<file path="config.mk">
export PLATFORM = ihp-sg13g2
export DESIGN_NAME = spi_ram_port
export DESIGN_NICKNAME = d
export VERILOG_FILES = /design/src/rtl/spi_ram_port.sv
export SDC_FILE = /design/constraint.sdc
export NUM_CORES = 2
export LEC_CHECK = 0
export BUFFER_PORTS_ARGS = -buffer_cell sg13g2_buf_2
export CORE_UTILIZATION = 25
export DETAILED_ROUTE_END_ITERATION = 16
export PLACE_DENSITY = 0.51
export SKIP_CTS_REPAIR_TIMING = 1
export SYNTH_ARGS = -nofsm -noshare
export SYNTH_HDL_FRONTEND = slang
export SYNTH_SLANG_ARGS = --single-unit
</file>
<file path="constraint.sdc">
create_clock -name clk -period 2.1 [get_ports clk]
set_clock_uncertainty 0.05 [all_clocks]
set_input_delay 0.21 -clock clk [delete_from_list [all_inputs] [get_ports clk]]
set_output_delay 0.21 -clock clk [all_outputs]
set_load 0.005 [all_outputs]
</file>
<file path="src/rtl/spi_ram_port.sv">
// Command-decoding single-port RAM behind the SPI slave: 2-bit opcode plus 8-bit payload per word.
// Define SPI_RAM_ADDR_AUTO_INC_EN to post-increment the address after each accepted data command.
module spi_ram_port #(
  parameter int MEM_DEPTH = 256,
  parameter int ADDR_SIZE = 8
) (
  input  logic       clk,
  input  logic       rst,
  input  logic [9:0] rx_data,
  input  logic       rx_valid,
  output logic [7:0] tx_data,
  output logic       tx_valid,
  output logic       cmd_err
);

  typedef enum logic {RD_IDLE, RD_RESP} rd_state_t;
  typedef enum logic [1:0] {
    WR_ADDR = 2'b00,
    WR_DATA = 2'b01,
    RD_ADDR = 2'b10,
    RD_DATA = 2'b11
  } cmd_t;

  logic [7:0]           mem [MEM_DEPTH];
  logic [ADDR_SIZE-1:0] wr_addr, rd_addr, rd_ptr, addr_field;
  logic                 wr_addr_vld, rd_addr_vld;
  logic                 wr_fire, rd_fire;
  rd_state_t            rd_state;
  cmd_t                 cmd;

  assign cmd        = cmd_t'(rx_data[9:8]);
  assign addr_field = rx_data[ADDR_SIZE-1:0];
  assign wr_fire    = rst && rx_valid && (cmd == WR_DATA) && wr_addr_vld;
  assign rd_fire    = rst && rx_valid && (cmd == RD_DATA) && rd_addr_vld;

  // Storage has no reset so contents survive rst.
  always_ff @(posedge clk) begin
    if (wr_fire) mem[wr_addr] <= rx_data[7:0];
  end

  always_ff @(posedge clk) begin
    if (!rst) begin
      tx_data     <= '0;
      tx_valid    <= 1'b0;
      cmd_err     <= 1'b0;
      wr_addr     <= '0;
      rd_addr     <= '0;
      rd_ptr      <= '0;
      wr_addr_vld <= 1'b0;
      rd_addr_vld <= 1'b0;
      rd_state    <= RD_IDLE;
    end else begin
      tx_valid <= 1'b0;
      cmd_err  <= 1'b0;
      if (rd_state == RD_RESP) begin
        tx_data  <= mem[rd_ptr];
        tx_valid <= 1'b1;
      end
      // rd_ptr freezes the pre-increment address for the response cycle.
      rd_state <= rd_fire ? RD_RESP : RD_IDLE;
      if (rd_fire) rd_ptr <= rd_addr;
      if (rx_valid) begin
        case (cmd)
          WR_ADDR: begin
            wr_addr     <= addr_field;
            wr_addr_vld <= 1'b1;
          end
          WR_DATA: begin
            if (!wr_addr_vld) cmd_err <= 1'b1;
`ifdef SPI_RAM_ADDR_AUTO_INC_EN
            else wr_addr <= wr_addr + ADDR_SIZE'(1);
`endif
          end
          RD_ADDR: begin
            rd_addr     <= addr_field;
            rd_addr_vld <= 1'b1;
          end
          RD_DATA: begin
            if (!rd_addr_vld) cmd_err <= 1'b1;
`ifdef SPI_RAM_ADDR_AUTO_INC_EN
            else rd_addr <= rd_addr + ADDR_SIZE'(1);
`endif
          end
          default: ;
        endcase
      end
    end
  end

endmodule
</file>
==> run metrics <==
outcome finished with violations; failing checks fanout limit, setup timing; Row Count 224; die area 784100 µm²; sequential share of the synthesized area 0.5648; TritonCTS Buffers 330; H-tree depth 6; Max Cap Viol 0; Yosys reg bits 2085; synth unique cells 35; routed wl Metal3 about 210000 µm; Final ANT Viol Nets 0; Crit Path Class reg2reg; hold path start rx_data[6]; number of max-fanout violations in the final report 6; period utilisation layout 1.051; Max Fanout on Critical Path 8; Critical Path AT 2.54 ns; syn_area_per_cell approximately 27 µm²; Total Routed Length approximately 440000 µm; GRT overflow 0; CTS sink cnt 2085; HP Class in2reg; WHS 0.1301 ns; Final Hold Viols 0; Final WS setup -0.1076 ns; area grow syn2layout 22.02%; Avg WL per Cell 45.15 µm; nets@finish 9673; CP startpoint rd_ptr[2]; Final GP Congestion 0.4703; Initial Util 0.2512; via/cell ratio 6.134; RSZ-0062 raised after global routing yes; Clk pin slew, worst setup/hold paths approximately 0.03 ns; Final setup viols 4; Lkg Pwr ~33 µW; Gate Count Post-Synth 6617; DRT iter0 DRCs ~2800; Final Util 0.3066; worst vdd ir 0.01562 V; commonest cells after routing, fill and taps aside mux2_1, tiehi, dfrbpq_1; Well Taps 0; R2R Path Start rd_ptr[2]; hold path depth 2; Clock Latency Late Sink 0.50 ns; detailed placement HPWL 332200 µm; crit path time final 2.208 ns; mux contribution to synthesized area 0.3251; placed insts a little over 9000; Peak Freq 0.4530 GHz; vias in the first global route 65420; DRC viols 0; Non-Filler Instances 9724; critical path capture point tx_data[5]; P per Cell Area 432.8 nW/µm²; post-synthesis xor/xnor area fraction 0; pin count of the biggest net entering global routing 17; I/O Buffers 22; setup TNS -0.2972 ns; Die X between 800 and 900 µm; WL Metal4 9052 µm; Slew Limit Fails 0; number of synthesis warnings 1; Chip Height 885.5 µm; Simple-Gate Fraction of Synth Area 0.03558; CP Capture Type register; share of layout cells above drive strength 1 0.1278; # IOs 23; Compound-Gate Fraction of Synth Area 0.01646; worst reg2reg setup slack -0.11 ns; FF-to-FF End tx_data[5]; Slew @ Worst Pin 0.4878 ns; combinational family with the most area after synthesis multiplexers; clock buffer depth 4; WL Metal2 between 200000 and 250000 µm; CTS tree done; crit path launch type register; Netlist Area Pre-Place 180800 µm²; first-pass GRT wire length 609500 µm; 1st-pass router iterations 5; routed via count roughly 60000; Root Driver buf_16; Rel. slew slack 0.8055; core box area 719800 µm²; Overall Global Routing Usage 0.06996; most common cell after layout, fill and taps aside mux2_1; initial antenna violation count 8; R2R cell count 13; CP required 2.43 ns
[state kept, by name, summed over array words and instances (netlist names)]
| name | flops |
|---|---|
| mem | 2048 |
| tx_data | 8 |
| wr_addr | 8 |
| rd_addr_vld | 1 |
| tx_valid | 1 |
| cmd_err | 1 |
| rd_state | 1 |
| wr_addr_vld | 1 |
| rd_ptr | 8 |
| rd_addr | 8 |
[worst min-delay path by stage]
stage | endpoint | slack (ns)
after CTS | rd_addr_vld | -0.24
after global routing | mem[207][6] | 0.04
final | mem[207][6] | 0.13
after floorplan | rd_addr_vld | 0.21
after global placement | rd_addr_vld | 0.22
after detailed placement | rd_addr_vld | 0.23
[metrics by stage]
stage | setup WS, ns | total power (µW) | area [µm²]
2_1_floorplan | 0.5619 | 55170 | 196000
3_3_place_gp | -0.4064 | 55700 | 202400
3_5_place_dp | -0.4371 | 55730 | 202400
4_1_cts | -0.4686 | 95610 | 220100
5_1_grt | -0.2610 | 97370 | 220600
6_report | -0.1076 | 95500 | 220700
[kinds of logic after synthesis]
group,Yosys count
buffers and inverters,813
AND/OR/NAND/NOR,762
other,1
flip-flops,2085
AO/OA/AOI/OAI,286
multiplexers,2670
[worst max-delay path, stage by stage, from the launching register on]
cell and delay (ns):
dfrbpq_2 0.23, buf_16 0.10, buf_8 0.09, buf_8 0.11, buf_2 0.13, mux2_1 0.18
o21ai_1 0.09, a21oi_1 0.06, o21ai_1 0.12, a21o_2 0.16, nand4_1 0.38, buf_4 0.18
a221oi_1 0.13, nor2b_1 0.06
[cells in the mapped netlist (all sizes together)]
cell,instances,area (µm²)
a21o,14,177.8
a21oi,48,435.5
a221oi,45,653.2
a22oi,49,531.6
and2,35,317.5
and3,3,38.10
and4,6,87.09
buf,800,10420
dfrbpq,2085,102100
inv,13,72.58
mux2,2152,39050
mux4,518,19740
nand2,270,2108
nand2b,119,1080
nand3,44,399.2
nand3b,3,38.10
nand4,17,185.1
nor2,175,1310
nor2b,50,468.1
nor3,14,127.0
nor4,7,76.20
o21ai,130,1179
or2,13,117.9
or3,3,38.10
or4,3,43.55
tiehi,1,7.258
[metal layers]
metal / part of all wire / up-vias / global-route usage
Metal1: - / 30330 / -
Metal2: 0.51 / 28500 / 0.1595
Metal3: 0.47 / 790 / 0.1205
Metal4: 0.021 / 26 / 0.002020
Metal5: 0.0021 / - / 0.0006128
[layout make-up]
type / count / area, µm²
fillers: 45240 / 499100
multi-input cells: 3718 / 68250
diodes: 5 / 27.22
inverters: 13 / 72.58
tie cells: 2085 / 15130
repair buffers: 1427 / 17370
clock buffers: 389 / 17650
flip-flops and latches: 2085 / 102100
clock inverters: 2 / 12.70
[where the power goes]
group / internal (µW) / switching (µW)
Clock: 26900 / 13200
Combinational: 320 / 1150
Sequential: 53900 / 23.1
(Power assumes the default switching activity.)
